## config.mk

```make
export PLATFORM = ihp-sg13g2
export DESIGN_NAME = acq_ddr3_writer
export DESIGN_NICKNAME = d
export VERILOG_FILES = /design/src/rtl/acq_pkg.sv /design/src/rtl/acq_ddr3_writer.sv
export SDC_FILE = /design/constraint.sdc
export NUM_CORES = 1
export LEC_CHECK = 0
export ABC_AREA = 1
export BUFFER_PORTS_ARGS = -buffer_cell sg13g2_buf_2
export CORE_ASPECT_RATIO = 1.4
export CORE_MARGIN = 20
export CORE_UTILIZATION = 54
export CTS_BUF_LIST = sg13g2_buf_16
export CTS_CLUSTER_SIZE = 4
export DETAILED_ROUTE_END_ITERATION = 7
export PLACE_DENSITY = 0.87
export SYNTH_ARGS = -nofsm -noshare
export SYNTH_HDL_FRONTEND = slang
export SYNTH_SLANG_ARGS = --single-unit
```

## constraint.sdc

```tcl
create_clock -name clk200 -period 5.1 [get_ports clk200]
set_input_delay 1.02 -clock clk200 [delete_from_list [all_inputs] [get_ports clk200]]
set_output_delay 1.02 -clock clk200 [all_outputs]
set_load 0.02 [all_outputs]
```

## src/rtl/acq_pkg.sv

```systemverilog
// Shared definitions for the acquisition-to-DDR3 write path: FSM states,
// DDR3 user-interface command codes and address stepping.
package acq_pkg;

  typedef enum logic [2:0] {
    ST_IDLE  = 3'd0,
    ST_RD    = 3'd1,
    ST_LATCH = 3'd2,
    ST_WR    = 3'd3,
    ST_DONE  = 3'd4
  } acq_state_t;

  localparam logic [2:0]  CMD_WRITE = 3'b000;
  localparam logic [2:0]  CMD_READ  = 3'b001;
  localparam logic [27:0] ADDR_STEP = 28'd8;

  // Word counter that sticks at its maximum instead of wrapping.
  function automatic logic [22:0] sat_inc(input logic [22:0] v);
    return (v == '1) ? v : v + 23'd1;
  endfunction

endpackage

```

## src/rtl/acq_ddr3_writer.sv

```systemverilog
// Drains the acquisition FIFO one 128-bit word at a time into DDR3 through
// the user interface, tracking fill size and signalling fill completion.
module acq_ddr3_writer
  import acq_pkg::*;
(
  input  logic         clk200,
  input  logic         reset_clk200_n,
  input  logic [127:0] fifo_dout,
  input  logic         fifo_empty,
  output logic         fifo_rd_en,
  input  logic         acq_done,
  input  logic         acq_reset,
  output logic         app_en,
  output logic [2:0]   app_cmd,
  output logic [27:0]  app_addr,
  input  logic         app_rdy,
  output logic [127:0] app_wdf_data,
  output logic         app_wdf_wren,
  output logic         app_wdf_end,
  input  logic         app_wdf_rdy,
  output logic         ddr3_wr_done,
  output logic [22:0]  wr_word_count
);

  logic       rst_meta;
  logic       rst_sync_n;
  acq_state_t state;
  acq_state_t state_nxt;
  logic       cmd_acc;
  logic       dat_acc;
  logic       cmd_hs;
  logic       dat_hs;
  logic       both_done;

  // Assert immediately, release two clk200 edges after the pin goes high.
  always_ff @(posedge clk200 or negedge reset_clk200_n) begin
    if (!reset_clk200_n) begin
      rst_meta   <= 1'b0;
      rst_sync_n <= 1'b0;
    end else begin
      rst_meta   <= 1'b1;
      rst_sync_n <= rst_meta;
    end
  end

  assign app_cmd = CMD_WRITE;

  always_comb begin
    fifo_rd_en   = 1'b0;
    app_en       = 1'b0;
    app_wdf_wren = 1'b0;
    ddr3_wr_done = 1'b0;
    state_nxt    = state;

    // Strobes derive from state and accepted flags so each drops the cycle after its handshake.
    if (state == ST_RD)   fifo_rd_en   = !fifo_empty;
    if (state == ST_WR) begin
      app_en       = !cmd_acc;
      app_wdf_wren = !dat_acc;
    end
    if (state == ST_DONE) ddr3_wr_done = 1'b1;

    cmd_hs    = app_en & app_rdy;
    dat_hs    = app_wdf_wren & app_wdf_rdy;
    both_done = (cmd_acc | cmd_hs) & (dat_acc | dat_hs);

    case (state)
      ST_IDLE: begin
        if (!fifo_empty)
          state_nxt = ST_RD;
        else if (acq_done && (wr_word_count != '0))
          state_nxt = ST_DONE;
      end
      ST_RD:    state_nxt = fifo_empty ? ST_IDLE : ST_LATCH;
      ST_LATCH: state_nxt = ST_WR;
      ST_WR:    if (both_done) state_nxt = ST_IDLE;
      ST_DONE:  if (!acq_done) state_nxt = ST_IDLE;
      default:  state_nxt = ST_IDLE;
    endcase

    if (acq_reset) state_nxt = ST_IDLE;
  end

  assign app_wdf_end = app_wdf_wren;

  always_ff @(posedge clk200 or negedge rst_sync_n) begin
    if (!rst_sync_n) begin
      state         <= ST_IDLE;
      cmd_acc       <= 1'b0;
      dat_acc       <= 1'b0;
      app_addr      <= '0;
      wr_word_count <= '0;
      app_wdf_data  <= '0;
    end else begin
      state <= state_nxt;
      if (acq_reset) begin
        cmd_acc       <= 1'b0;
        dat_acc       <= 1'b0;
        app_addr      <= '0;
        wr_word_count <= '0;
      end else begin
        case (state)
          ST_LATCH: begin
            app_wdf_data <= fifo_dout;
            cmd_acc      <= 1'b0;
            dat_acc      <= 1'b0;
          end
          ST_WR: begin
            if (both_done) begin
              wr_word_count <= sat_inc(wr_word_count);
              app_addr      <= app_addr + ADDR_STEP;
              cmd_acc       <= 1'b0;
              dat_acc       <= 1'b0;
            end else begin
              if (cmd_hs) cmd_acc <= 1'b1;
              if (dat_hs) dat_acc <= 1'b1;
            end
          end
          ST_DONE: begin
            if (!acq_done) begin
              wr_word_count <= '0;
              app_addr      <= '0;
            end
          end
          default: ;
        endcase
      end
    end
  end

endmodule

```

==> results of run 1 <==
[Yosys cell counts, drive strengths merged, types with 4 or more instances]
master	number	area [sq um]
a21oi	18	168.7
nand2b	4	36.29
nand4	8	87.09
xnor2	4	58.06
nor2b	5	45.36
nor3	43	448.2
o21ai	13	117.9
nand3	33	299.4
dfrbpq	183	8965
inv	52	283.0
nor2	51	377.4
buf	32	283.0
nor4	7	76.20
nand2	84	693.1
mux2	128	2322
[worst paths after layout]
| check | start | endpoint | slack (ns) | cells after the start |
|---|---|---|---|---|
| min in group asynchronous | rst_sync_n | app_wdf_data[98] | 0.39 | 0 |
| max in group asynchronous | rst_sync_n | app_wdf_data[23] | 3.13 | 7 |
| max | wr_word_count[0] | wr_word_count[13] | 2.56 | 14 |
| max reg2reg | wr_word_count[0] | wr_word_count[13] | 2.56 | 14 |
| min reg2reg | rst_meta | rst_sync_n | 0.19 | 0 |
| min | rst_meta | rst_sync_n | 0.19 | 0 |
[sequential cells by signal (all words and copies together), names as in the netlist]
register	cells
dat_acc	1
state	3
cmd_acc	1
app_wdf_data	128
app_addr	25
rst_meta	1
wr_word_count	23
rst_sync_n	1
[cells by family (layout without fill, tap and decap cells)]
logic type	count (synthesis)	in the layout
and+or+nand+nor	239	239
DFF	183	183
muxes	128	128
buffers and inverters	84	491
AOI/OAI and AO/OA	33	33
xor gates and xnor gates	4	4
other	2	7
[critical path, stage by stage, from the launching register on]
cell	delay, ns
dfrbpq_1	0.25
nand3_1	0.15
nor3_2	0.15
nand4_1	0.20
nor3_2	0.15
nand4_1	0.18
nor3_2	0.14
nand3_1	0.19
nor3_2	0.12
nand3_1	0.23
nand2_2	0.11
buf_1	0.21
buf_1	0.23
nand2_2	0.07
nand2_1	0.04
[cell type report]
cell class	instances	area [sq um]
flip-flops and latches	183	8965
fillers	967	6236
multi-input cells	404	4803
repair buffers	381	3337
clock buffers	49	2223
inverters	52	283.0
tie cells	7	50.80
clock inverters	9	48.99
[power by group through the flow]
| stage | combinational [W] | clock (W) | sequential, W |
|---|---|---|---|
| after floorplan | 0.000333 | 0 | 0.00310 |
| after global placement | 0.00116 | 0 | 0.00280 |
| after detailed placement | 0.00118 | 0 | 0.00282 |
| after CTS | 0.00122 | 0.00195 | 0.00284 |
| after global routing | 0.00128 | 0.00201 | 0.00287 |
| final | 0.00122 | 0.00195 | 0.00284 |
[stage by stage]
stage               total power [W]  utilization [%]  cell area [sq um]  setup slack [ns]
floorplan                  0.003437                -              14380             1.678
global placement           0.003964            67.21              17440             2.414
detailed placement         0.003998            67.21              17440             2.339
CTS                        0.006007            75.97              19710             2.576
global route               0.006166            75.97              19710             2.258
finish                     0.006008            75.97              19710             2.558
[cells in the final DEF, fill, tap and decap left out, drive strengths merged]
cell      n
nand3    33
and2      2
o21ai    13
nor3     43
tiehi     1
mux2    128
buf     430
tielo     6
nor2b     5
inv      61
nand2    84
nor2     51
nand2b    4
and3      2
a221oi    2
nor4      7
a21oi    18
nand4     8
dfrbpq  183
xnor2     4
[metal layers]
layer | vias up | GRT usage, %
Metal5 | - | 0
Metal4 | 0 | 0.5289
Metal3 | 182 | 17.37
Metal2 | 3158 | 32.43
Metal1 | 3230 | -
==> impl_results.md, run 1 <==
- Initial antenna violation count: 0
- Post-synthesis compound-gate area fraction: 2.200%
- Syn. warnings: 1
- GP Congestion: 0.5848
- PwrDens: 304.8 mW/mm^2
- Post-synthesis mux area share: 16.19%
- Metal4 wire length: 1.200 mm
- Max-slew headroom: 85.65%
- Comb power frac: 20.3%
- Ys flop type: dfrbpq_1
- Initial DRC count: 456
- PostCTS Resize Cnt: 0
- Leak Pwr: 584.3 nW
- Routed length on Metal3: 16.24 mm
- Post-synthesis xor/xnor area fraction: 0.4047%
- Syn Area/Cell: 21.32 sq um
- Endpoints failing setup: 0
- Routed Antenna Nets: 0
- Synthesized area: 0.01435 sq mm
- Crit share post-route: 49.85%
- Antenna diodes: 0
- Post CTS Setup Buffer Count: 0
- Core area: 0.02595 sq mm
- CP Class: register to register
- Status: complete, but fails checks
- I/O Buffers: 315
- Actual slew at the worst max-slew pin: 0.3599 ns
- Layout net count: 1,213
- Post-DP HPWL: 27.71 mm
- GR Util All Layers: 12.17%
- Tap cells: 0
- Die Wd: 177.8 um
- Routed vias: 6,570
- WL per Instance: 35.37 um
- Cell count after placement: 1,027
- Fmax: 393.4 MHz
- Internal power: 0.004575 W
- Max_cap viols: 0
- Vias in the first global route: 6,663
- Area Growth Syn to Fin: 37.37%
- Hold_buf cts: 0
- Sw Share: 23.85%
- Reg power frac: 47.3%
- Fin crit period: 2.542 ns
- Layout cell share with drive strength beyond 1: 36.68%
- Final wirelength: 38.37 mm
- Sink Count: 183
- Hold WS: 0.1874 ns
- Starting density of the core: 55.30%
- Largest net degree at the start of global routing: 17
- Clock group share of total power: 32.4%
- Max-fanout violation count: 1
- Failing checks: fanout limit
- Top Layer Used: Metal4
- Crit path max fanout: 8
- Required time worst endpoint: 5.26 ns
- Die Footprint: 0.04140 sq mm
- Root Buffer: buf_16
- Final slew viol count: 0
- CTS H-Tree Depth: 5
- WP data arrival: 2.70 ns
- Synthesis-stage register bit count: 183
- Setup TNS: 0 ns
- Sequential fraction of the synthesis area: 62.48%
- Cells after Synth: 673
- Metal2 WL: 20.94 mm
- HP Class: register to register
- Simple logic cell fraction of the synthesized area: 14.68%
- Clk pin slew, worst setup/hold paths: 0.02 ns
- Netlist cell types: 27
- Clock Latency Late Sink: 0.29 ns
- Startpoint type of the worst setup path: register
- Sw Pwr: 0.001433 W
- Die Y: 232.9 um
- 1st-pass router iterations: 4
- Maximum vdd ir drop: 3213 uV
- TritonCTS buffer count: 49
- # IOs: 322
- Final cell count without fillers: 1,085
- CTS tree: built
- Row count: 50
- Global-route wire length before repair: 55.37 mm
- Worst Skew: 0.009991 ns
- RSZ-0062 raised after global routing: no
- Crit path capture type: register
- Max Buffers Root-to-Sink: 3
- Hold Vio Cnt, Final: 0
- Vias per cell: 6.055
- Total gr overflow: 0
- Largest family of logic cells by synthesized area: multiplexers
- DRC viols: 0
No activity file was read; power rests on OpenSTA's default activity.
==> run 2: changes to the inputs <==
Settings changed: CORE_UTILIZATION 54 to 45, PLACE_DENSITY 0.87 to 0.78.
Clock period 5.1 ns to 2.1 ns, I/O delays scaled along.
==> impl_results.md, run 2 (synthesis results as in run 1) <==
- Status: complete, but fails checks
- Failing checks: fanout limit
- Hold Vio Cnt, Final: 0
- Worst path bufs/invs: 3
- Max_cap viols: 0
- Max-fanout violation count: 1
- Routed vias: 6,442
- Crit-path slowest cell: nand4_1
- Routed Antenna Nets: 0
- Setup TNS: 0 ns
- Crit-path max cell delay: 0.22 ns
- Die Y: 251.3 um
- I/O Buffers: 315
- Antenna diodes: 0
- Initial antenna violation count: 0
- CP Class: register to register
- Crit share post-route: 98.75%
- CTS tree: built
- Row count: 55
- Register with the most flip-flops: app_wdf_data
- Area Growth Syn to Fin: 39.43%
- Post-DP HPWL: 27.55 mm
- Endpoints failing setup: 0
- Worst Skew: 0.006489 ns
- Initial DRC count: 294
- Max FFs per register: 128
- TritonCTS buffer count: 49
- Max Buffers Root-to-Sink: 3
- Layout cell share with drive strength beyond 1: 37.42%
- Clk pin slew, worst setup/hold paths: 0.02 ns
- PwrDens: 721.0 mW/mm^2
- Most common cell after layout, fill and taps aside: buf_2
- Vias per cell: 5.767
- Actual slew at the worst max-slew pin: 0.3243 ns
- Crit path capture type: register
- Core Util, Final: 63.84%
- Global-route wire length before repair: 50.98 mm
- Starting density of the core: 45.79%
- Overall power: 0.01442 W
- Maximum vdd ir drop: 5980 uV
- Sink Count: 183
- WL per Instance: 31.94 um
- Clock Latency Late Sink: 0.29 ns
- Final slew viol count: 0
- Vias in the first global route: 6,671
- Fin crit period: 2.074 ns
- Fmax: 482.2 MHz
- Root Buffer: buf_16
- Cells along the critical path: buf_1 -> inv_1 -> nor3_2 -> nand4_1 -> nor3_2 -> nand3_1 -> nor3_2 -> nand3_1 -> nor3_2 -> buf_1 -> nor2_1 -> nor3_1 -> nand3_1 -> nand2_1
- GR Util All Layers: 9.585%
- Startpoint type of the worst setup path: register
- Max-slew headroom: 87.07%
- Final wirelength: 35.68 mm
- WP data arrival: 2.24 ns
- Largest regs: app_wdf_data (128), app_addr (25), wr_word_count (23)
- Crit path max fanout: 5
- CTS H-Tree Depth: 5
- Final cell count without fillers: 1,117
- Cell count after placement: 1,041
- DRC viols: 0
- Tap cells: 0
- Hold WS: 0.1934 ns
- Die Wd: 190.9 um
- Required time worst endpoint: 2.27 ns
- Die Footprint: 0.04797 sq mm
- Core area: 0.03133 sq mm
- Commonest non-fill, non-tap cells in the layout: buf_2 (325), dfrbpq_1 (180), mux2_1 (128)
- Most used cell, CP: nor3_2
- CP delay by family, top: simple AND/OR/NAND/NOR gates
- # IOs: 322
- Layout net count: 1,245
- Leak Pwr: 892.7 nW
- HP Class: register to register
- GP Congestion: 0.6127
- Largest net degree at the start of global routing: 17
- Total gr overflow: 0
- 1st-pass router iterations: 4
- RSZ-0062 raised after global routing: yes
run 2: worst register-to-register path, stage delays in order, from the launching register on:
cell	delay, ns
dfrbpq_1	0.18
buf_1	0.14
inv_1	0.08
nor3_2	0.11
nand4_1	0.22
nor3_2	0.17
nand3_1	0.15
nor3_2	0.15
nand3_1	0.15
nor3_2	0.16
buf_1	0.11
nor2_1	0.04
nor3_1	0.11
nand3_1	0.14
nand2_1	0.06
run 2: layout make-up:
class,count,area (sq um)
fill,1441,11330
sequential,183,8970
multi-input combinational,404,4843
timing repair buffer,413,3587
clock buffer,49,2223
inverter,52,283.0
tie,7,50.80
clock inverter,9,48.99
run 2: layer usage:
layer | vias up | track usage [%] | wire length (um)
Metal1 | 3309 | - | -
Metal2 | 3034 | 24.09 | 19010
Metal3 | 99 | 15.22 | 16150
Metal4 | 0 | 0.07557 | 517
Metal5 | - | 0 | 0
run 2: power by group:
part	switching (W)	internal, W
clock	0.00132	0.00339
combinational	0.00157	0.00133
sequential	0.000407	0.00640
run 2: worst paths after layout:
check	start	end	slack, ns	cells after the start
worst min register to register	rst_meta	rst_sync_n	0.19	0
max in group asynchronous	rst_sync_n	app_wdf_data[104]	1.01	3
min in group asynchronous	reset_clk200_n	rst_sync_n	0.31	1
worst max-delay path	wr_word_count[2]	wr_word_count[17]	0.03	14
worst min-delay path	rst_meta	rst_sync_n	0.19	0
worst max register to register	wr_word_count[2]	wr_word_count[17]	0.03	14
run 2: repair_timing:
item | CTS | global route
setup buffers | 0 | 18
gates resized for setup | 0 | 15
endpoints found under the setup margin | 0 | 29
hold buffers | 0 | 0
run 2: stage by stage:
step | setup WS, ns | instance area (sq um)
finish | 0.02623 | 20010
global route | -0.1286 | 20010
CTS | 0.01609 | 19820
detailed placement | 0.02620 | 17550
global placement | 0.1136 | 17550
floorplan | 0.1686 | 14390
==> run 3: changes to the inputs <==
Settings changed: CELL_PAD_IN_SITES_DETAIL_PLACEMENT from default to 1, CELL_PAD_IN_SITES_GLOBAL_PLACEMENT from default to 1, CORE_UTILIZATION 45 to 36, CTS_CLUSTER_SIZE 4 to default.
==> impl_results.md, run 3 (synthesis results as in run 1) <==
- Largest regs: app_wdf_data (128), app_addr (25), wr_word_count (23)
- Reg power frac: 46.9%
- Max Buffers Root-to-Sink: 3
- Core area: 0.03885 sq mm
- Final slew viol count: 0
- Core Util, Final: 51.61%
- Hold Crit Depth: 0
- Clock Latency Late Sink: 0.30 ns
- Row count: 61
- Final wirelength: 42.04 mm
- I/O Buffers: 315
- Sw Pwr: 0.003469 W
- Worst setup margin: 0.1516 ns
- Die Y: 276.2 um
- Dpl cell area: 0.01759 sq mm
- WP depth: 13
- CTS tree: built
- Sw Share: 23.76%
- Layout net count: 1,249
- Fin crit period: 1.948 ns
- Antenna diodes: 0
- Root Buffer: buf_16
- Die Wd: 208.7 um
- Internal power: 0.01113 W
- GP Congestion: 0.5224
- Hold Vio Cnt, Final: 0
- TritonCTS buffer count: 49
- Max FFs per register: 128
- Register with the most flip-flops: app_wdf_data
- # IOs: 322
- Max-fanout violation count: 1
- Worst Skew: 0.01065 ns
- CP delay by family, top: simple AND/OR/NAND/NOR gates
- Most used cell, CP: nor3_2
- Cells along the critical path: nand3_1 -> nor3_2 -> nand4_1 -> nor3_2 -> nand4_1 -> nor3_2 -> nand3_1 -> nor3_2 -> nand3_1 -> nand2_2 -> buf_4 -> nand2_2 -> nand2_1
- PwrDens: 728.2 mW/mm^2
- Crit path max fanout: 8
- Endpoints failing setup: 0
- Most common cell after layout, fill and taps aside: buf_2
- Largest net degree at the start of global routing: 17
- Initial antenna violation count: 0
- Crit-path slowest cell: dfrbpq_1
- Failing checks: fanout limit
- Crit share post-route: 92.78%
- Required time worst endpoint: 2.26 ns
- Initial DRC count: 240
- WL per Instance: 37.47 um
- Comb power frac: 20.7%
- Startpoint type of the worst setup path: register
- Maximum vdd ir drop: 9175 uV
- Routed Antenna Nets: 0
- Commonest non-fill, non-tap cells in the layout: buf_2 (319), dfrbpq_1 (181), mux2_1 (128)
- Sink Count: 183
- 1st-pass router iterations: 4
- Leak Pwr: 1231 nW
- Area Growth Syn to Fin: 39.74%
- WP data arrival: 2.11 ns
- Fmax: 513.2 MHz
- Status: complete, but fails checks
- Routed vias: 6,522
- Max-slew headroom: 85.16%
- Metal4 wire length: 778 um
- Final instance area: 0.02005 sq mm
- Starting density of the core: 36.93%
- DRC viols: 0
- Post-DP HPWL: 31.89 mm
- Die Footprint: 0.05765 sq mm
- Tap cells: 0
- GR Util All Layers: 9.293%
- Layout cell share with drive strength beyond 1: 36.90%
- Routed length on Metal3: 18.34 mm
- Setup TNS: 0 ns
- Max_cap viols: 0
- Reg2reg path depth: 13
- Clk pin slew, worst setup/hold paths: 0.02 ns
- CTS H-Tree Depth: 5
- Crit-path max cell delay: 0.21 ns
- CP Class: register to register
- Vias per cell: 5.813
- Clock group share of total power: 32.4%
- RSZ-0062 raised after global routing: yes
- Actual slew at the worst max-slew pin: 0.3722 ns
- Worst path bufs/invs: 1
- Total gr overflow: 0
- Area of the multi-input gates: 0.004835 sq mm
- Sequential standard cell area: 0.008969 sq mm
- Post-Place Setup Slack: 0.09112 ns
- HP Class: register to register
- Vias in the first global route: 6,878
- Metal2 WL: 22.92 mm
- Filler Cell Count: 2,491
- Global-route wire length before repair: 58.39 mm
- Crit path capture type: register
==> run 3: worst paths after layout <==
| kind | from | endpoint | slack, ns |
|---|---|---|---|
| setup / recovery | wr_word_count[0] | wr_word_count[7] | 0.15 |
| hold / removal | rst_meta | rst_sync_n | 0.19 |
| hold reg to reg | rst_meta | rst_sync_n | 0.19 |
| max in group asynchronous | rst_sync_n | app_addr[6] | 0.99 |
| min in group asynchronous | reset_clk200_n | rst_sync_n | 0.31 |
| setup reg to reg | wr_word_count[0] | wr_word_count[7] | 0.15 |
==> run 3: per-stage QoR <==
stage / hold WS [ns] / cells / power (W)
2_1_floorplan: 0.1836 / 678 / 0.008316
3_5_place_dp: 0.1860 / 1045 / 0.009793
5_1_grt: 0.2005 / 1122 / 0.01506
4_1_cts: 0.1927 / 1104 / 0.01466
3_3_place_gp: 0.1856 / 1045 / 0.009717
6_report: 0.1911 / 1122 / 0.01460
==> run 3: worst register-to-register path, stage delays in order, from the launching register on <==
cell	delay (ns)
dfrbpq_1	0.21
nand3_1	0.14
nor3_2	0.11
nand4_1	0.16
nor3_2	0.16
nand4_1	0.18
nor3_2	0.15
nand3_1	0.13
nor3_2	0.10
nand3_1	0.12
nand2_2	0.12
buf_4	0.16
nand2_2	0.05
nand2_1	0.04
==> run 3: routing by layer <==
metal	GRT usage [%]	part of all wire [%]
Metal3	14.17	44
Metal5	0	0.017
Metal2	23.66	55
Metal4	0.2184	1.9
==> run 3: layout make-up <==
cell class	count	area share (%)
Tie cell	7	0.2534
Inverter	52	1.421
Multi-Input combinational cell	404	24.12
Clock inverter	10	0.2715
Timing Repair Buffer	417	18.13
Clock buffer	49	11.08
Sequential cell	183	44.73
==> run 3: power groups by stage <==
stage	clock network (W)	registers, W	logic (W)
after global routing	0.00493	0.00694	0.00319
after detailed placement	0	0.00683	0.00296
after CTS	0.00477	0.00685	0.00304
after floorplan	0	0.00751	0.000809
final	0.00473	0.00685	0.00302
after global placement	0	0.00678	0.00294
==> run 3: repair_timing <==
| item | in CTS | in global routing |
|---|---|---|
| endpoints found under the setup margin | 0 | 28 |
| setup buffers | 0 | 18 |
| hold buffers | 0 | 0 |
| gates resized for setup | 0 | 11 |
